Note: the PDK is modified. The flow below ran on IHP SG13G2 with a modified .lib file, in which the cells' delays, pin capacitances and power were randomly rescaled. The results are therefore not those of the original IHP SG13G2. The other PDK files (.lef, .gds, wire RC) are unchanged.

File: config.mk
export PLATFORM = ihp-sg13g2
export DESIGN_NAME = ext_bus_arbiter
export DESIGN_NICKNAME = d
export VERILOG_FILES = /design/src/rtl/cpu_bus_pkg.sv /design/src/rtl/rr_arb2.sv /design/src/rtl/ext_bus_arbiter.sv
export SDC_FILE = /design/constraint.sdc
export NUM_CORES = 1
export LEC_CHECK = 0
export ABC_AREA = 0
export BUFFER_PORTS_ARGS = -buffer_cell sg13g2_buf_2
export CORE_MARGIN = 18
export CORE_UTILIZATION = 45
export CTS_CLUSTER_SIZE = 7
export DETAILED_ROUTE_END_ITERATION = 6
export GPL_TIMING_DRIVEN = 0
export LIB_FILES = /design/modified/sg13g2_stdcell_typ_1p20V_25C.lib
export PLACE_DENSITY = 0.74
export SLEW_MARGIN = 20
export SYNTH_ARGS = -nofsm -noshare
export SYNTH_HDL_FRONTEND = slang
export SYNTH_HIERARCHICAL = 1
export SYNTH_SLANG_ARGS = --single-unit
export TNS_END_PERCENT = 30
File: constraint.sdc
create_clock -name clk -period 1.1 [get_ports clk]
set_clock_uncertainty 0.2 [all_clocks]
set_input_delay 0.22 -clock clk [delete_from_list [all_inputs] [get_ports clk]]
set_output_delay 0.22 -clock clk [all_outputs]
set_load 0.01 [all_outputs]
File: src/rtl/cpu_bus_pkg.sv
// Shared types and constants for the external memory bus arbiter.
// The bus FSM states, the two access owners and the memory_select encodings.
package cpu_bus_pkg;

    typedef enum logic [1:0] {
        IDLE   = 2'd0,
        ADDR   = 2'd1,
        STROBE = 2'd2,
        DONE   = 2'd3
    } bus_state_t;

    typedef enum logic {
        FETCH = 1'b0,
        DATA  = 1'b1
    } owner_t;

    localparam logic MEMSEL_PROG = 1'b0;
    localparam logic MEMSEL_DATA = 1'b1;

endpackage

File: src/rtl/rr_arb2.sv
// Two-input round-robin grant between fetch and data requesters.
// last_grant advances only when the bus FSM accepts the current grant.
import cpu_bus_pkg::*;

module rr_arb2 (
    input  logic   clk,
    input  logic   reset,
    input  logic   req_fetch,
    input  logic   req_data,
    input  logic   accept,
    output logic   grant_valid,
    output owner_t grant
);

    owner_t last_grant;

    always_comb begin
        grant_valid = req_fetch | req_data;
        grant       = FETCH;
        if (req_fetch && req_data) begin
            // On a tie the requester that was not served last wins.
            grant = (last_grant == FETCH) ? DATA : FETCH;
        end else if (req_data) begin
            grant = DATA;
        end
    end

    always_ff @(posedge clk) begin
        if (reset) begin
            last_grant <= FETCH;
        end else if (accept) begin
            last_grant <= grant;
        end
    end

endmodule

File: src/rtl/ext_bus_arbiter.sv
// Shares the single external memory bus between instruction fetch and MOVX data,
// sequencing each access through ADDR, STROBE (WAIT_CYCLES) and DONE phases.
import cpu_bus_pkg::*;

module ext_bus_arbiter #(
    parameter int WAIT_CYCLES = 2,
    parameter int ADDR_W      = 16,
    parameter int DATA_W      = 8
) (
    input  logic              clk,
    input  logic              reset,
    input  logic              if_req,
    input  logic [ADDR_W-1:0] if_addr,
    output logic              if_ack,
    output logic [DATA_W-1:0] if_rdata,
    input  logic              dm_req,
    input  logic              dm_we,
    input  logic [ADDR_W-1:0] dm_addr,
    input  logic [DATA_W-1:0] dm_wdata,
    output logic              dm_ack,
    output logic [DATA_W-1:0] dm_rdata,
    output logic [ADDR_W-1:0] addr_bus,
    output logic [DATA_W-1:0] data_out,
    output logic              data_oe,
    input  logic [DATA_W-1:0] data_in,
    output logic              read_en,
    output logic              write_en,
    output logic              psen,
    output logic              memory_select
);

    localparam logic [3:0] CNT_LOAD = 4'(WAIT_CYCLES - 1);

    bus_state_t        state, state_next;
    owner_t            owner_r;
    owner_t            grant;
    logic              grant_valid;
    logic              accept;
    logic              we_r;
    logic              memsel_r;
    logic [3:0]        cnt;
    logic [ADDR_W-1:0] addr_r;
    logic [DATA_W-1:0] wdata_r;
    logic [DATA_W-1:0] if_rdata_r;
    logic [DATA_W-1:0] dm_rdata_r;

    assign accept = (state == IDLE) && grant_valid;

    rr_arb2 u_arb (
        .clk         (clk),
        .reset       (reset),
        .req_fetch   (if_req),
        .req_data    (dm_req),
        .accept      (accept),
        .grant_valid (grant_valid),
        .grant       (grant)
    );

    always_ff @(posedge clk) begin
        if (reset) begin
            state <= IDLE;
        end else begin
            state <= state_next;
        end
    end

    always_comb begin
        state_next = state;
        case (state)
            IDLE:    if (grant_valid) state_next = ADDR;
            ADDR:    state_next = STROBE;
            STROBE:  if (cnt == 4'd0) state_next = DONE;
            DONE:    state_next = IDLE;
            default: state_next = IDLE;
        endcase
    end

    always_ff @(posedge clk) begin
        if (reset) begin
            owner_r    <= FETCH;
            we_r       <= 1'b0;
            memsel_r   <= MEMSEL_PROG;
            cnt        <= 4'd0;
            addr_r     <= '0;
            wdata_r    <= '0;
            if_rdata_r <= '0;
            dm_rdata_r <= '0;
        end else begin
            if (accept) begin
                owner_r  <= grant;
                we_r     <= (grant == DATA) && dm_we;
                memsel_r <= (grant == DATA) ? MEMSEL_DATA : MEMSEL_PROG;
                addr_r   <= (grant == DATA) ? dm_addr : if_addr;
                if (grant == DATA) wdata_r <= dm_wdata;
            end
            if (state == ADDR) begin
                cnt <= CNT_LOAD;
            end else if (state == STROBE && cnt != 4'd0) begin
                cnt <= cnt - 4'd1;
            end
            // Read data is captured at the end of the last strobe cycle.
            if (state == STROBE && cnt == 4'd0 && !we_r) begin
                if (owner_r == FETCH) if_rdata_r <= data_in;
                else                  dm_rdata_r <= data_in;
            end
        end
    end

    always_comb begin
        psen     = 1'b0;
        read_en  = 1'b0;
        write_en = 1'b0;
        data_oe  = 1'b0;
        if_ack   = 1'b0;
        dm_ack   = 1'b0;
        case (state)
            ADDR: begin
                data_oe = we_r;
            end
            STROBE: begin
                data_oe  = we_r;
                psen     = (owner_r == FETCH);
                read_en  = (owner_r == DATA) && !we_r;
                write_en = (owner_r == DATA) && we_r;
            end
            DONE: begin
                if_ack = (owner_r == FETCH);
                dm_ack = (owner_r == DATA);
            end
            default: ;
        endcase
    end

    assign addr_bus      = addr_r;
    assign data_out      = wdata_r;
    assign memory_select = memsel_r;
    assign if_rdata      = if_rdata_r;
    assign dm_rdata      = dm_rdata_r;

endmodule

File: ihp-sg13g2_excerpts/config.mk
# From ihp-sg13g2/config.mk (excerpt)
# The design's config.mk overrides what is set with ?=.
export DONT_USE_CELLS += \
sg13g2_lgcp_1 \
sg13g2_sighold \
sg13g2_slgcp_1 \
sg13g2_dfrbp_2
export IO_PLACER_V ?= Metal2
export IO_PLACER_H ?= Metal3
export CORE_MARGIN ?= 17.5
export PLACE_DENSITY ?= 0.65
export MIN_ROUTING_LAYER    ?= Metal2
export MAX_ROUTING_LAYER    ?= Metal5
File: ihp-sg13g2_excerpts/tech.lef
# From ihp-sg13g2/lef/sg13g2_tech.lef (excerpt)
LAYER Metal2
  TYPE ROUTING ;
  DIRECTION VERTICAL ;
  PITCH 0.48 ;
  WIDTH 0.20 ;
END Metal2
LAYER Metal3
  TYPE ROUTING ;
  DIRECTION HORIZONTAL ;
  PITCH 0.42 ;
  WIDTH 0.20 ;
END Metal3
LAYER Metal4
  TYPE ROUTING ;
  DIRECTION VERTICAL ;
  PITCH 0.48 ;
  WIDTH 0.20 ;
END Metal4
LAYER Metal5
  TYPE ROUTING ;
  DIRECTION HORIZONTAL ;
  PITCH 0.42 ;
  WIDTH 0.20 ;
END Metal5
# From ihp-sg13g2/lef/sg13g2_stdcell.lef (excerpt)
SITE CoreSite
  CLASS CORE ;
  SIZE 0.48 BY 3.78 ;
END CoreSite
File: ihp-sg13g2_excerpts/setRC.tcl
# From ihp-sg13g2/setRC.tcl (excerpt)
# Resistance in kohm and capacitance in pF, per um of wire. Final timing uses extracted values instead.
set_layer_rc -layer Metal2 -resistance 2.53519E-03 -capacitance 1.69121E-04
set_layer_rc -layer Metal3 -resistance 1.54329E-03 -capacitance 1.82832E-04
set_layer_rc -layer Metal4 -resistance 6.31424E-04 -capacitance 1.66454E-04
set_layer_rc -layer Metal5 -resistance 6.84051E-04 -capacitance 8.57431E-05
set_wire_rc -signal -resistance 2.07259E-03 -capacitance 1.73072E-04
set_wire_rc -clock -resistance 2.48603E-03 -capacitance 1.44812E-04
File: ihp-sg13g2_excerpts/modified/cells.lib
/* modified .lib: these are not the original PDK's values */
/* An excerpt, not the whole library; the values are the modified ones that the flow read. Cells:
   for some kinds of gate, the type with the most total area after synthesis of run 1. Some cells of
   the worst setup path after synthesis of run 1 are included. Some of that path's arcs have their
   delay table, with only the index points near the path's slews and loads. Where several tables fit
   an arc's edges, the slowest sets its delay; tables that set no delay on this path are left out.
   The other tables are samples, cut to their first index points. Everything else is left out. */
/* /design/modified/sg13g2_stdcell_typ_1p20V_25C.lib (modified) */
library (sg13g2_stdcell_typ_1p20V_25C) {
  delay_model : table_lookup;
  capacitive_load_unit (1,pf);
  leakage_power_unit : "1pW";
  time_unit : "1ns";
  voltage_unit : "1V";
  input_threshold_pct_fall : 50;
  input_threshold_pct_rise : 50;
  nom_voltage : 1.2;
  output_threshold_pct_fall : 50;
  output_threshold_pct_rise : 50;
  slew_lower_threshold_pct_fall : 20;
  slew_lower_threshold_pct_rise : 20;
  slew_upper_threshold_pct_fall : 80;
  slew_upper_threshold_pct_rise : 80;
  power_lut_template (POWER_7x7ds1) {
    variable_1 : input_transition_time;
    variable_2 : total_output_net_capacitance;
  }
  lu_table_template (TIMING_DELAY_7x7ds1) {
    variable_1 : input_net_transition;
    variable_2 : total_output_net_capacitance;
  }
  power_lut_template (passive_POWER_7x1ds1) {
    variable_1 : input_transition_time;
  }
  cell (sg13g2_a21oi_2) {
    area : 14.5152;
    cell_leakage_power : 265.577;
    pin (Y) {
      direction : "output";
      function : "!((A1*A2)+B1)";
      max_capacitance : 0.6;
      timing () {
        related_pin : "A1";
        timing_sense : negative_unate;
        timing_type : combinational;
        cell_rise (TIMING_DELAY_7x7ds1) {
          index_1 ("0.0186, 0.0966, 0.174");
          index_2 ("0.001, 0.0468");
          values ( \
            "0.043543, 0.18209", \
            "0.0686439, 0.215111", \
            "0.0818444, 0.242781" \
          );
        }
      }
    }
    pin (A1) {
      direction : "input";
      capacitance : 0.00540613;
    }
    pin (A2) {
      direction : "input";
      capacitance : 0.00565466;
    }
    pin (B1) {
      direction : "input";
      capacitance : 0.0052453;
    }
  }
  cell (sg13g2_and2_1) {
    area : 9.072;
    cell_leakage_power : 93.5748;
    pin (X) {
      direction : "output";
      function : "(A*B)";
      max_capacitance : 0.3;
      timing () {
        related_pin : "B";
        timing_sense : positive_unate;
        timing_type : combinational;
        cell_rise (TIMING_DELAY_7x7ds1) {
          index_1 ("0.0186, 0.0966");
          index_2 ("0.001, 0.0234");
          values ( \
            "0.0708644, 0.139707", \
            "0.101782, 0.171414" \
          );
        }
      }
    }
    pin (A) {
      direction : "input";
      capacitance : 0.00177979;
    }
    pin (B) {
      direction : "input";
      capacitance : 0.00177528;
    }
  }
  cell (sg13g2_buf_2) {
    area : 9.072;
    pin (X) {
      direction : "output";
      function : "A";
      max_capacitance : 0.6;
      timing () {
        related_pin : "A";
        timing_sense : positive_unate;
        timing_type : combinational;
        cell_rise (TIMING_DELAY_7x7ds1) {
          index_1 ("0.0186, 0.0966");
          index_2 ("0.001, 0.0468");
          values ( \
            "0.0555076, 0.12494", \
            "0.0925733, 0.163076" \
          );
        }
      }
    }
    pin (A) {
      direction : "input";
      capacitance : 0.0021216;
    }
  }
  cell (sg13g2_buf_4) {
    area : 14.5152;
    pin (X) {
      direction : "output";
      function : "A";
      max_capacitance : 1.2;
      timing () {
        related_pin : "A";
        timing_sense : positive_unate;
        timing_type : combinational;
        cell_rise (TIMING_DELAY_7x7ds1) {
          index_1 ("0.0186, 0.0966");
          index_2 ("0.001, 0.0936");
          values ( \
            "0.0701541, 0.145007", \
            "0.111436, 0.18746" \
          );
        }
      }
    }
    pin (A) {
      direction : "input";
      capacitance : 0.00299874;
    }
  }
  cell (sg13g2_buf_8) {
    area : 23.5872;
    cell_leakage_power : 484.883;
    pin (X) {
      direction : "output";
      function : "A";
      max_capacitance : 2.4;
    }
    pin (A) {
      direction : "input";
      capacitance : 0.00693828;
    }
  }
  cell (sg13g2_dfrbpq_1) {
    area : 48.9888;
    cell_leakage_power : 607.514;
    pin (Q) {
      direction : "output";
      function : "IQ";
      max_capacitance : 0.3;
      timing () {
        related_pin : "CLK";
        timing_sense : non_unate;
        timing_type : rising_edge;
        cell_rise (TIMING_DELAY_7x7ds1) {
          index_1 ("0.0186, 0.0966, 0.174");
          index_2 ("0.001, 0.0234, 0.039");
          values ( \
            "0.109418, 0.155089, 0.18541", \
            "0.135718, 0.181791, 0.212194", \
            "0.153686, 0.199675, 0.23007" \
          );
        }
      }
    }
    pin (CLK) {
      direction : "input";
      capacitance : 0.00202187;
      internal_power () {
        rise_power (passive_POWER_7x1ds1) {
          index_1 ("0.0186, 0.0966");
          values ( \
            "0.00916884, 0.00884821" \
          );
        }
      }
    }
    pin (D) {
      direction : "input";
      capacitance : 0.00103632;
    }
    pin (RESET_B) {
      direction : "input";
      capacitance : 0.00371326;
    }
    ff (IQ,IQN) {
      clear : "RESET_B'";
      clocked_on : "CLK";
      next_state : "D";
    }
  }
  cell (sg13g2_inv_1) {
    area : 5.4432;
    cell_leakage_power : 51.6626;
    pin (Y) {
      direction : "output";
      function : "!(A)";
      max_capacitance : 0.3;
      timing () {
        related_pin : "A";
        timing_sense : negative_unate;
        timing_type : combinational;
        cell_rise (TIMING_DELAY_7x7ds1) {
          index_1 ("0.0186, 0.0966, 0.174");
          index_2 ("0.001, 0.0234");
          values ( \
            "0.0224155, 0.0925376", \
            "0.0434184, 0.138843", \
            "0.0539106, 0.175523" \
          );
        }
      }
    }
    pin (A) {
      direction : "input";
      capacitance : 0.00272408;
    }
  }
  cell (sg13g2_mux2_1) {
    area : 18.144;
    cell_leakage_power : 266.046;
    pin (X) {
      direction : "output";
      function : "(!S*A0)+(S*A1)";
      max_capacitance : 0.3;
      timing () {
        related_pin : "S";
        timing_sense : negative_unate;
        timing_type : combinational;
        when : "(A0 * !A1)";
        cell_fall (TIMING_DELAY_7x7ds1) {
          index_1 ("0.0186, 0.0966, 0.174");
          index_2 ("0.001, 0.0234");
          values ( \
            "0.11643, 0.171935", \
            "0.144473, 0.199917", \
            "0.162343, 0.217689" \
          );
        }
      }
      internal_power () {
        related_pin : "S";
        rise_power (POWER_7x7ds1) {
          index_1 ("0.0186, 0.0966");
          index_2 ("0.001, 0.0234, 0.039");
          values ( \
            "0.00835063, 0.00870078, 0.00872608", \
            "0.0082666, 0.00859899, 0.00865272" \
          );
        }
      }
    }
    pin (A0) {
      direction : "input";
      capacitance : 0.00244688;
    }
    pin (A1) {
      direction : "input";
      capacitance : 0.00253846;
    }
    pin (S) {
      direction : "input";
      capacitance : 0.00444427;
    }
  }
  cell (sg13g2_nand2_1) {
    area : 7.2576;
    cell_leakage_power : 84.4954;
    pin (Y) {
      direction : "output";
      function : "!(A*B)";
      max_capacitance : 0.3;
      internal_power () {
        related_pin : "B";
        rise_power (POWER_7x7ds1) {
          index_1 ("0.0186, 0.0966, 0.174");
          index_2 ("0.001, 0.0234, 0.039");
          values ( \
            "0.00143861, 0.00154742, 0.00152922", \
            "0.00132611, 0.00144703, 0.00145086", \
            "0.0014119, 0.00140155, 0.00142892" \
          );
        }
      }
    }
    pin (A) {
      direction : "input";
      capacitance : 0.00236646;
    }
    pin (B) {
      direction : "input";
      capacitance : 0.00244206;
    }
  }
  cell (sg13g2_nand2_2) {
    area : 10.8864;
    pin (Y) {
      direction : "output";
      function : "!(A*B)";
      max_capacitance : 0.6;
      timing () {
        related_pin : "B";
        timing_sense : negative_unate;
        timing_type : combinational;
        cell_rise (TIMING_DELAY_7x7ds1) {
          index_1 ("0.0186, 0.0966");
          index_2 ("0.001, 0.0468");
          values ( \
            "0.017475, 0.0641305", \
            "0.0346286, 0.0947878" \
          );
        }
      }
    }
    pin (A) {
      direction : "input";
      capacitance : 0.00458513;
    }
    pin (B) {
      direction : "input";
      capacitance : 0.00468477;
    }
  }
  cell (sg13g2_nor2_1) {
    area : 7.2576;
    cell_leakage_power : 124.385;
    pin (Y) {
      direction : "output";
      function : "!(A+B)";
      max_capacitance : 0.3;
      timing () {
        related_pin : "B";
        timing_sense : negative_unate;
        timing_type : combinational;
        cell_rise (TIMING_DELAY_7x7ds1) {
          index_1 ("0.0186, 0.0966");
          index_2 ("0.001, 0.0234, 0.039");
          values ( \
            "0.0205573, 0.0973727, 0.149627", \
            "0.0338246, 0.117849, 0.170161" \
          );
        }
      }
    }
    pin (A) {
      direction : "input";
      capacitance : 0.00234132;
    }
    pin (B) {
      direction : "input";
      capacitance : 0.00224768;
    }
  }
  cell (sg13g2_or4_1) {
    area : 14.5152;
    cell_leakage_power : 100.528;
    pin (X) {
      direction : "output";
      function : "(A+B+C+D)";
      max_capacitance : 0.3;
      timing () {
        related_pin : "A";
        timing_sense : positive_unate;
        timing_type : combinational;
        cell_rise (TIMING_DELAY_7x7ds1) {
          index_1 ("0.0186, 0.0966");
          index_2 ("0.001, 0.0234, 0.039");
          values ( \
            "0.0412055, 0.0836865, 0.110639", \
            "0.0674843, 0.109872, 0.136834" \
          );
        }
      }
    }
    pin (A) {
      direction : "input";
      capacitance : 0.00201852;
    }
    pin (B) {
      direction : "input";
      capacitance : 0.00194778;
    }
    pin (C) {
      direction : "input";
      capacitance : 0.00192222;
    }
    pin (D) {
      direction : "input";
      capacitance : 0.00185819;
    }
  }
  cell (sg13g2_tiehi) {
    area : 7.2576;
    cell_leakage_power : 77.8086;
    pin (L_HI) {
      direction : "output";
      function : "1";
    }
  }
}
(results with the modified .lib)
After elaboration in Yosys (flattened, before gate mapping)
Cells that the tools add are included.
{"block": "word_totals", "in_bits": 53, "output_inout_bits": 47, "reg_bits": 49, "word_cells": 53}
{"block": "classes", "reduce_logical": 19, "mux": 16, "addsub": 1, "n_eq_ne": 5, "bitwise": 2}
{"op": "2-to-1 mux 16 bit", "count": 1}
{"op": "2-to-1 mux 1 bit", "count": 12}
{"op": "logical AND 1 bit", "count": 8}
{"op": "one-hot mux 2 bit (4 select lines)", "count": 1}
{"op": "AND reduction 2 bit", "count": 4}
{"op": "equality test 2 bit, second input constant", "count": 2}
{"op": "zero test 4 bit", "count": 1}
{"op": "2-to-1 mux 2 bit", "count": 2}
{"op": "nonzero test 4 bit", "count": 1}
{"op": "OR reduction 2 bit", "count": 2}
{"op": "subtractor 4 x 1 -> 4 bit, second input constant", "count": 1}
{"op": "equality test 2 x 1 -> 1 bit, second input constant", "count": 1}
{"op": "zero test 2 bit", "count": 1}
{"op": "inequality test 2 x 1 -> 1 bit, second input constant", "count": 1}
{"op": "inequality test 2 bit, second input constant", "count": 1}
{"op": "nonzero test 2 bit", "count": 1}
{"op": "zero test 1 bit", "count": 1}
{"op": "NOT 1 bit", "count": 1}
{"op": "bitwise OR 1 bit", "count": 1}

Longest topological paths before layout
Gate-level depths: netlist of run 1.
{"block": "depth", "word_depth": 4, "ltp_mapped": 7, "depth_no_buf": 5}

Modules after synthesis
The synthesis of run 1 kept the hierarchy.
{"module": "ext_bus_arbiter", "seq_area_each_um2": 2351.5, "instances": 1, "area_each_um2": 4408.9, "cells_each": 254}
{"module": "rr_arb2", "seq_area_each_um2": 49.0, "instances": 1, "area_each_um2": 119.8, "cells_each": 8}

Worst setup path after synthesis of run 1
No wires, ideal clock.
{"block": "synth_path", "kind": "input-to-reg", "start": "input port if_req", "end": "register addr_r[5], in the netlist addr_bus[5]", "setup_time_ps": 83, "path_stages": 7, "slack_ps": 97, "required_ps": 817, "n_path_buf": 2, "arrival_time_ps": 721, "cell_sequence": "nand2_2 and2_1 buf_2 buf_4 mux2_1 nor2_1 nor3_1"}
{"block": "synth_between", "elab_chain_len": 3, "word_cells_on_any_way": 5, "cone_classes": "mux (2); bitwise (1); reduce/logical (2)"}
{"item": "start: declaration", "line_no": "ext_bus_arbiter.sv:12", "source": "input logic if_req,"}
{"item": "logical AND 1 bit", "line_no": "rr_arb2.sv:20", "source": "if (req_fetch && req_data) begin"}
{"item": "2-to-1 mux 1 bit", "line_no": "rr_arb2.sv:20"}
{"item": "via grant", "line_no": "ext_bus_arbiter.sv:36", "source": "owner_t grant;"}
{"item": "2-to-1 mux 16 bit", "line_no": "ext_bus_arbiter.sv:93", "source": "addr_r <= (grant == DATA) ? dm_addr : if_addr;"}
{"item": "end signal: assignment", "line_no": "ext_bus_arbiter.sv:93"}
{"item": "end: declaration", "line_no": "ext_bus_arbiter.sv:42", "source": "logic [ADDR_W-1:0] addr_r;"}
The timed path passes the listed nets, and every way through them passes these cells.
A chain may end at the register's enable or synchronous reset.

Final worst setup path of run 1
{"block": "layout_path", "start": "register state[1]", "end": "output port psen"}
{"block": "layout_between", "elab_chain_len": 2}
{"item": "start: declaration", "line_no": "ext_bus_arbiter.sv:34", "source": "bus_state_t state, state_next;"}
{"item": "start signal: assignment", "line_no": "ext_bus_arbiter.sv:63", "source": "state <= state_next;"}
{"item": "equality test 2 bit", "line_no": "ext_bus_arbiter.sv:116", "source": "case (state)"}
{"item": "2-to-1 mux 1 bit", "line_no": "ext_bus_arbiter.sv:116"}
{"item": "end: declaration", "line_no": "ext_bus_arbiter.sv:28", "source": "output logic psen,"}
Every way passes these cells.

The excerpt's cells in the synthesized netlist of run 1
{"cell": "dfrbpq_1", "count": 49, "area_um2": 2400.5}
{"cell": "nand2_1", "count": 45, "area_um2": 326.6}
{"cell": "mux2_1", "count": 16, "area_um2": 290.3}
{"cell": "nor2_1", "count": 37, "area_um2": 268.5}
{"cell": "a21oi_2", "count": 17, "area_um2": 246.8}
{"cell": "buf_8", "count": 4, "area_um2": 94.3}
{"cell": "buf_2", "count": 8, "area_um2": 72.6}
{"cell": "and2_1", "count": 5, "area_um2": 45.4}
{"cell": "buf_4", "count": 2, "area_um2": 29.0}
{"cell": "inv_1", "count": 3, "area_um2": 16.3}
{"cell": "or4_1", "count": 1, "area_um2": 14.5}
{"cell": "tiehi", "count": 2, "area_um2": 14.5}
{"cell": "nand2_2", "count": 1, "area_um2": 10.9}
{"cell": "other types (15)", "count": 72, "area_um2": 698.5}
{"cell": "total", "count": 262, "area_um2": 4528.7}

Slew, load and delay along the worst setup path after synthesis of run 1
No wires, ideal clock.
{"block": "synth_launch", "kind": "input-to-reg", "input_arrival_ns": 0.2200}
{"cell": "nand2_2", "arc": "B to Y", "edge_in_out": "fall to rise", "input_slew_ns": 0.0000, "fanout": 2, "output_load_pF": 0.0044, "arc_delay_ns": 0.0166, "out_arrival_ns": 0.2366}
{"cell": "and2_1", "arc": "B to X", "edge_in_out": "rise to rise", "input_slew_ns": 0.0139, "fanout": 1, "output_load_pF": 0.0022, "arc_delay_ns": 0.0725, "out_arrival_ns": 0.3091}
{"cell": "buf_2", "arc": "A to X", "edge_in_out": "rise to rise", "input_slew_ns": 0.0231, "fanout": 8, "output_load_pF": 0.0301, "arc_delay_ns": 0.1018, "out_arrival_ns": 0.4109}
{"cell": "buf_4", "arc": "A to X", "edge_in_out": "rise to rise", "input_slew_ns": 0.0710, "fanout": 10, "output_load_pF": 0.0448, "arc_delay_ns": 0.1337, "out_arrival_ns": 0.5446}
{"cell": "mux2_1", "arc": "S to X", "edge_in_out": "rise to fall", "input_slew_ns": 0.0615, "fanout": 1, "output_load_pF": 0.0022, "arc_delay_ns": 0.1348, "out_arrival_ns": 0.6794}
{"cell": "nor2_1", "arc": "B to Y", "edge_in_out": "fall to rise", "input_slew_ns": 0.0273, "fanout": 1, "output_load_pF": 0.0023, "arc_delay_ns": 0.0265, "out_arrival_ns": 0.7059}
{"cell": "nor3_1", "arc": "C to Y", "edge_in_out": "rise to fall", "input_slew_ns": 0.0237, "fanout": 1, "output_load_pF": 0.0010, "arc_delay_ns": 0.0148, "out_arrival_ns": 0.7207}
{"block": "synth_path_end", "arrival_time_ns": 0.7207, "required_ns": 0.8172, "slack_ns": 0.0965}

(results with the modified .lib)
==> impl_metrics.json, run 1 <==
{
  "die_w_um": 136.3,
  "rsz0062_at_grt": "yes",
  "yosysSeqAreaShare_pct": 53.01,
  "cts_sinks": 49,
  "dieHeight_um": 136.3,
  "synth_area_leaders": "dfrbpq_1 53%, nand2_1 7.2%, mux2_1 6.4%, nor2_1 5.9%, a21oi_2 5.4%",
  "port_buffers": 99,
  "nets": 549,
  "grt_max_degree": 9,
  "clockBufferDepth": 2,
  "yosys.area.top_type": "dfrbpq_1",
  "ir_drop_v": 0.004290,
  "failed_checks": "negative setup slack",
  "finalPower_uw": 3722,
  "fin_crit_ns": 1.135,
  "max_cap_violations": 0,
  "worstHoldPathType": "reg2reg",
  "dp.cells": 422,
  "layout-drive-gt1-share_pct": 32.93,
  "ant_nets": 0,
  "cts_root_buf": "buf_4",
  "synthFlopType": "dfrbpq_1",
  "max_slew_margin_pct": 90.92,
  "tapCellCount": 0,
  "std_cell_rows": 26,
  "tns_ns": -0.04869,
  "seq_area_um2": 2406,
  "outcome": "finished, violations left",
  "synth_seq_cells": 49,
  "multiInputGateArea_um2": 1871,
  "first_pass_iters": 4,
  "synth_most_common_cell": "dfrbpq_1",
  "synth.avg_cell_area_um2": 17.29,
  "layout.cells.non_filler": 501,
  "drv_fanout": 0,
  "start_util_pct": 46.15,
  "post-route-period-util_pct": 103.2,
  "cts_tree": "done",
  "clkLatencyLatePin_ns": 0.22,
  "grt_usage_pct": 8.415,
  "cts_made_buffers": 9,
  "drtIter0Drc": 150,
  "drc": 0,
  "path_class": "reg2out",
  "setup_viol": 2,
  "cp-start-kind": "flop",
  "syn-cell-area_um2": 4529,
  "crit_path_end_kind": "output pin",
  "leakage_uw": 0.2594,
  "area_growth_syn_to_layout_pct": 56.05,
  "vias_per_cell": 5.092,
  "fillers": 461,
  "num_vias": 2551,
  "critPathArrivalTime_ns": 0.72,
  "timing.final.ws_setup_ns": -0.03549,
  "finalMaxSlewViolations": 0,
  "final_hold_viol_count": 0,
  "die_area_um2": 18580,
  "antenna_cells": 0,
  "crit_fanout": 6,
  "p_per_area_nw_per_um2": 526.6,
  "gp_congestion": 0.5313,
  "max_freq_mhz": 880.7,
  "clk_pin_slew_ns": 0.04,
  "wire_per_inst_um": 23.23,
  "dpl.hpwl_um": 8194,
  "synth_top_area_share_pct": 53.01,
  "syn_inst": 262,
  "totalWireLength_um": 11640,
  "core_um2": 9812,
  "pin_count": 100,
  "worst_slew_pin_slew_ns": 0.2278,
  "antenna_found_initial": 0,
  "yosys_warnings": 4,
  "grt_pass1_wl_um": 17110,
  "synth_cell_types": 28,
  "synth.top_cells.by_count": "49 x dfrbpq_1, 45 x nand2_1, 37 x nor2_1",
  "gr-total-overflow": 0,
  "grt_pass1_vias": 2615,
  "htreeDepth": 3,
  "required_ns": 0.68
}
## through the flow
stage	setup WS, ns	hold slack [ns]	cell area (um^2)	util, %
after floorplan	0.09654	-0.008277	4870	-
after global placement	-0.05005	-0.01629	5768	58.78
after detailed placement	-0.2562	-0.01580	5870	59.82
after CTS	-0.04123	0.0003479	6851	69.82
after global routing	-0.08338	0.001770	7067	72.02
final	-0.03549	0.0004584	7067	72.02
## sequential cells by signal (all words and copies together), names as in the netlist
name	count
data_out	8
we_r	1
state	2
dm_rdata	8
addr_bus	16
u_arb/last_grant	1
owner_r	1
cnt	4
if_rdata	8
## worst max-delay path, stage by stage (launching register included)
cell and delay [ns]:
dfrbpq_2 0.15, buf_16 0.07, nand2b_2 0.07, buf_1 0.09
nor2_1 0.03, buf_2 0.09
## per-layer routing
metal	GRT usage [%]	routed length, um	vias to the layer above	share of wire, %
Metal4	0	356	0	3.1
Metal2	22.53	6551	1129	56
Metal1	-	-	1346	-
Metal5	0	0	-	0
Metal3	12.35	4728	76	41
## power breakdown
| group | internal, uW | switching [uW] | total, uW |
|---|---|---|---|
| logic | 431 | 386 | 817 |
| registers | 2170 | 52.1 | 2220 |
| clock network | 337 | 348 | 686 |
| total | 2930 | 787 | 3720 |
## kinds of logic after synthesis
| kind of cell | after synthesis | share of synthesized area [%] |
|---|---|---|
| compound gates | 36 | 9.454 |
| simple gates | 136 | 25.08 |
| mux | 16 | 6.410 |
| buf+inv | 23 | 5.729 |
| flops | 49 | 53.01 |
| other cells | 2 | 0.3205 |
## final timing paths
path	startpoint	to	slack, ns	depth (start not counted)
worst max-delay path	state[1]	psen	-0.04	5
worst min-delay path	addr_bus[13]	addr_bus[13]	0.0005	2
worst max register to register	state[1]	if_rdata[6]	0.03	7
worst min register to register	addr_bus[13]	addr_bus[13]	0.0005	2
## what timing repair did
item | CTS | global route
setup endpoints to repair | 42 | 31
hold buffers | 39 | 12
setup buffers | 12 | 5
pin swaps | 2 | 5
resized for setup | 24 | 8
hold endpoints to repair | 39 | 8
## layout by cell type (no fill, tap or decap), types with 4 or more instances in the layout
master / count
a21oi_1: 15
a21oi_2: 18
and2_1: 5
buf_1: 26
buf_2: 114
buf_4: 16
dfrbpq_1: 46
dlygate4sd3_1: 51
mux2_1: 16
nand2_1: 44
nand3_1: 12
nor2_1: 37
nor2b_1: 4
nor3_1: 18
tiehi: 49
## cell type report
| type | count | area share, % |
|---|---|---|
| Sequential cell | 49 | 34.04 |
| Timing Repair Buffer | 179 | 28.91 |
| Multi-Input combinational cell | 188 | 26.47 |
| Tie cell | 49 | 5.032 |
| Clock buffer | 16 | 2.747 |
| Buffer | 16 | 2.362 |
| Inverter | 4 | 0.4365 |
(Power assumes the default switching activity.)
==> run 2: changes to the inputs <==
--- a/config.mk
+++ b/config.mk
@@ -13,7 +13,9 @@
 export DETAILED_ROUTE_END_ITERATION = 6
 export GPL_TIMING_DRIVEN = 0
 export LIB_FILES = /design/modified/sg13g2_stdcell_typ_1p20V_25C.lib
+export MAX_ROUTING_LAYER = Metal4
 export PLACE_DENSITY = 0.74
+export SETUP_SLACK_MARGIN = 0.15
 export SLEW_MARGIN = 20
 export SYNTH_ARGS = -nofsm -noshare
 export SYNTH_HDL_FRONTEND = slang
(results with the modified .lib)
==> impl_metrics.json, run 2 (same netlist as run 1, synthesis figures left out) <==
{
  "outcome": "finished, violations left",
  "failed_checks": "negative setup slack",
  "worst_slew_pin_slew_ns": 0.2615,
  "p_per_area_nw_per_um2": 516.1,
  "grt_pass1_wl_um": 18000,
  "max_freq_mhz": 824.1,
  "critPathMaxStageDelay_ns": 0.13,
  "timing.final.ws_setup_ns": -0.1135,
  "drtIter0Drc": 210,
  "place_ws_ns": -0.2370,
  "crit_fanout": 6,
  "dieHeight_um": 136.3,
  "ir_drop_v": 0.007986,
  "worstHoldPathType": "reg2reg",
  "critPathCapture": "data_oe",
  "dpl.hpwl_um": 8375,
  "path_depth": 6,
  "setup_viol": 36,
  "critical_path.most_common_cell": "buf_8",
  "reg2reg_to": "dm_rdata[6]",
  "worst-path-buf-inv": 4,
  "gp_congestion": 0.6596,
  "drc": 0,
  "timing.rr.start": "state[0]",
  "htreeDepth": 3,
  "grt_max_degree": 9,
  "layout_commonest_cell": "buf_2",
  "final_hold_viol_count": 0,
  "hp-start": "addr_bus[11]",
  "first_pass_iters": 4,
  "mostFrequentLayoutCells": "120 x buf_2, 55 x dlygate4sd3_1, 49 x dfrbpq_1, 49 x tiehi",
  "pin_count": 100,
  "gr-total-overflow": 0,
  "largest_register_ffs": 16,
  "max_cap_violations": 0,
  "tapCellCount": 0,
  "fillers": 392,
  "crit_path_end_kind": "output pin",
  "tns_ns": -2.043,
  "grt_usage_pct": 12.34,
  "crit_chain": "buf_8 -> buf_16 -> nand2b_2 -> buf_8 -> a21oi_2 -> buf_2",
  "finalPower_uw": 3961,
  "drv_fanout": 0,
  "wire_per_inst_um": 24.64,
  "fin_crit_ns": 1.213,
  "worstSetupStartpoint": "state[0]",
  "required_ns": 0.68,
  "clockBufferDepth": 2,
  "die_w_um": 136.3,
  "critPathArrivalTime_ns": 0.79,
  "slowest_stage": "dfrbpq_1",
  "port_buffers": 99,
  "layout-drive-gt1-share_pct": 40.23,
  "start_util_pct": 46.15,
  "cts_made_buffers": 9,
  "antenna_found_initial": 0,
  "num_vias": 2657,
  "cts_root_buf": "buf_4",
  "dp.cells": 422,
  "rsz0062_at_grt": "yes",
  "area_growth_syn_to_layout_pct": 69.47,
  "std_cell_rows": 26,
  "die_area_um2": 18580,
  "path_class": "reg2out",
  "clkLatencyLatePin_ns": 0.22,
  "cp-start-kind": "flop",
  "post-route-period-util_pct": 110.3,
  "nets": 565,
  "max_slew_margin_pct": 89.57,
  "totalWireLength_um": 12740,
  "vias_per_cell": 5.139,
  "ant_nets": 0,
  "grt_pass1_vias": 2675,
  "r2r_slack_ns": -0.10,
  "worst-r2r-cell-count": 10,
  "cts_tree": "done",
  "core_um2": 9812,
  "finalMaxSlewViolations": 0,
  "clk_pin_slew_ns": 0.05,
  "cts_sinks": 49,
  "leakage_uw": 0.2294,
  "antenna_cells": 0,
  "layout.cells.non_filler": 517,
  "critical-path-top-delay-family": "buffers and inverters"
}
[run 2: how the worst min path moves through the flow]
| stage | depth (start not counted) | slack (ns) | to |
|---|---|---|---|
| 2_1_floorplan | 2 | -0.008 | cnt[3] |
| 3_3_place_gp | 2 | -0.02 | addr_bus[7] |
| 3_5_place_dp | 2 | -0.01 | addr_bus[8] |
| 4_1_cts | 4 | 0.0007 | addr_bus[0] |
| 5_1_grt | 4 | -0.005 | addr_bus[4] |
| 6_report | 2 | 0.005 | addr_bus[11] |
[run 2: repair_timing]
item | in CTS | in global routing
hold endpoints to repair | 39 | 10
setup buffers | 15 | 9
endpoints found under the setup margin | 54 | 54
pin swaps | 22 | 12
gates resized for setup | 54 | 29
hold buffers | 37 | 18
cloned | 0 | 0
[run 2: layout make-up]
class / count / area [um^2] / share of cell area, %
plain buffers: 19 / 337.5 / 4.397
clock buffers: 16 / 194.1 / 2.530
inverters: 4 / 27.22 / 0.3546
multi-input cells: 188 / 1980 / 25.79
flip-flops and latches: 49 / 2400 / 31.28
tie cells: 49 / 355.6 / 4.634
repair buffers: 192 / 2380 / 31.02
[run 2: routing by layer]
layer   wire, um  GRT usage, %  up-vias
Metal1         -             -     1374
Metal3      4804         12.31       70
Metal5         0             -        -
Metal4       273             0        0
Metal2      7660         24.73     1213
[run 2: worst reg2reg max path, stage by stage (launching register included)]
cell and delay, ns:
dfrbpq_1 0.13, buf_8 0.07, buf_16 0.07, nand2b_2 0.07, buf_8 0.08, buf_1 0.07, buf_2 0.08, nor4_2 0.13
buf_8 0.12, nand2_2 0.04, a21oi_2 0.06
[run 2: power by group]
group,internal [uW],switching (uW)
combinational,591,456
clock,337,364
sequential,2160,49.2
[run 2: per-stage QoR]
stage,hold slack [ns],instance area (um^2),util (%)
final,0.004938,7675,78.22
after global routing,-0.004806,7675,78.22
after CTS,0.0007115,7163,73.00
after detailed placement,-0.01286,5908,60.21
after global placement,-0.01666,5806,59.17
after floorplan,-0.008277,4908,-
==> run 3: changes to the inputs <==
--- a/config.mk
+++ b/config.mk
@@ -14,7 +14,7 @@
 export GPL_TIMING_DRIVEN = 0
 export LIB_FILES = /design/modified/sg13g2_stdcell_typ_1p20V_25C.lib
 export MAX_ROUTING_LAYER = Metal4
-export PLACE_DENSITY = 0.74
+export PLACE_DENSITY = 0.77
 export SETUP_SLACK_MARGIN = 0.15
 export SLEW_MARGIN = 20
 export SYNTH_ARGS = -nofsm -noshare
==> constraint.sdc (replaced) <==
create_clock -name clk -period 1.07 [get_ports clk]
set_clock_uncertainty 0.2 [all_clocks]
set_input_delay 0.214 -clock clk [delete_from_list [all_inputs] [get_ports clk]]
set_output_delay 0.214 -clock clk [all_outputs]
set_load 0.01 [all_outputs]
(results with the modified .lib)
==> impl_metrics.json, run 3 (same netlist as run 1, synthesis figures left out) <==
{
  "layout-drive-gt1-share_pct": 34.16,
  "required_ns": 1.00,
  "pin_count": 100,
  "die_area_um2": 18580,
  "outcome": "finished, violations left",
  "core_um2": 9812,
  "wire_per_inst_um": 24.82,
  "vias_per_cell": 5.185,
  "failed_checks": "negative setup slack",
  "antenna_cells": 0,
  "crit_chain": "buf_8 -> buf_16 -> and2_2 -> buf_1 -> buf_1 -> buf_1 -> buf_1 -> buf_1 -> buf_2 -> buf_1 -> a22oi_1 -> a21oi_1",
  "cts_made_buffers": 9,
  "critPathArrivalTime_ns": 1.20,
  "area_growth_syn_to_layout_pct": 69.31,
  "critPathMaxStageDelay_ns": 0.13,
  "clk_pin_slew_ns": 0.04,
  "drv_fanout": 0,
  "cts_sinks": 49,
  "tapCellCount": 0,
  "dpl.hpwl_um": 8240,
  "drtIter0Drc": 238,
  "gr-total-overflow": 0,
  "layout_commonest_cell": "buf_2",
  "std_cell_rows": 26,
  "drc": 0,
  "max_slew_margin_pct": 90.02,
  "post-route-period-util_pct": 119.3,
  "ir_drop_v": 0.01117,
  "cp-start-kind": "flop",
  "whs_path_depth": 2,
  "grt_usage_pct": 13.66,
  "nets": 572,
  "worstHoldPathType": "reg2reg",
  "antenna_found_initial": 0,
  "grt_pass1_vias": 2774,
  "htreeDepth": 3,
  "start_util_pct": 46.15,
  "path_class": "reg2reg",
  "place_ws_ns": -0.2489,
  "max_freq_mhz": 783.1,
  "final_hold_viol_count": 0,
  "grt_max_degree": 9,
  "finalPower_uw": 4054,
  "layout.cells.non_filler": 524,
  "p_per_area_nw_per_um2": 528.7,
  "worst_slew_pin_slew_ns": 0.2501,
  "leakage_uw": 0.2284,
  "cts_root_buf": "buf_4",
  "ant_nets": 0,
  "dp.cells": 422,
  "worst-r2r-cell-count": 12,
  "grt_pass1_wl_um": 19550,
  "holdWs_ns": 0.0008229,
  "fillers": 390,
  "critical_path.most_common_cell": "buf_1",
  "clkLatencyLatePin_ns": 0.22,
  "finalMaxSlewViolations": 0,
  "setup_viol": 49,
  "fin_crit_ns": 1.277,
  "mostFrequentLayoutCells": "117 x buf_2, 62 x dlygate4sd3_1, 49 x tiehi",
  "first_pass_iters": 4,
  "clockBufferDepth": 2,
  "timing.final.ws_setup_ns": -0.2069,
  "port_buffers": 99,
  "die_w_um": 136.3,
  "slowest_stage": "dfrbpq_1",
  "rsz0062_at_grt": "yes",
  "dieHeight_um": 136.3,
  "crit_path_end_kind": "flop",
  "tns_ns": -3.203,
  "gp_congestion": 0.6746,
  "totalWireLength_um": 13010,
  "max_cap_violations": 0,
  "cts_tree": "done",
  "crit_fanout": 3,
  "largest_register_ffs": 16,
  "num_vias": 2717
}
## run 3: layer usage
layer / GRT usage (%) / routed length [um] / vias to the layer above / part of all wire (%)
Metal5: - / 0 / - / 0
Metal4: 0.4854 / 651 / 0 / 5.0
Metal3: 12.86 / 4735 / 93 / 36
Metal2: 27.87 / 7622 / 1233 / 59
Metal1: - / - / 1391 / -
## run 3: cell type report
type	instances	area [um^2]	area share, %
repair buffers	199	2433	31.73
flip-flops and latches	49	2402	31.33
multi-input cells	188	1896	24.73
plain buffers	19	359.3	4.685
tie cells	49	355.6	4.638
clock buffers	16	194.1	2.532
inverters	4	27.22	0.3549
## run 3: timing repair
action,in CTS,in global routing
resized for setup,43,7
hold buffers,58,4
setup buffers,22,2
pin swaps,19,3
hold endpoints to repair,41,3
setup endpoints to repair,55,53
## run 3: stage by stage
| step | area, um^2 | utilization [%] |
|---|---|---|
| CTS | 7555 | 77.00 |
| detailed placement | 5931 | 60.45 |
| global route | 7668 | 78.14 |
| global placement | 5830 | 59.41 |
| finish | 7668 | 78.14 |
| floorplan | 4932 | - |
## run 3: where the power goes
part,switching (uW),internal [uW]
logic,458,606
registers,54.7,2230
clock network,363,347
## run 3: path summary, 6_finish.rpt
path / from / endpoint / slack [ns]
worst max register to register: state[1] / cnt[1] / -0.21
worst min register to register: addr_bus[7] / addr_bus[7] / 0.0008
worst max-delay path: state[1] / cnt[1] / -0.21
worst min-delay path: addr_bus[7] / addr_bus[7] / 0.0008
## run 3: worst max-delay path, delay by kind of cell (launching register included)
| kind | cells | cell delay, ns |
|---|---|---|
| compound gates | 2 | 0.16 |
| buf+inv | 9 | 0.60 |
| flops | 1 | 0.13 |
| simple gates | 1 | 0.11 |
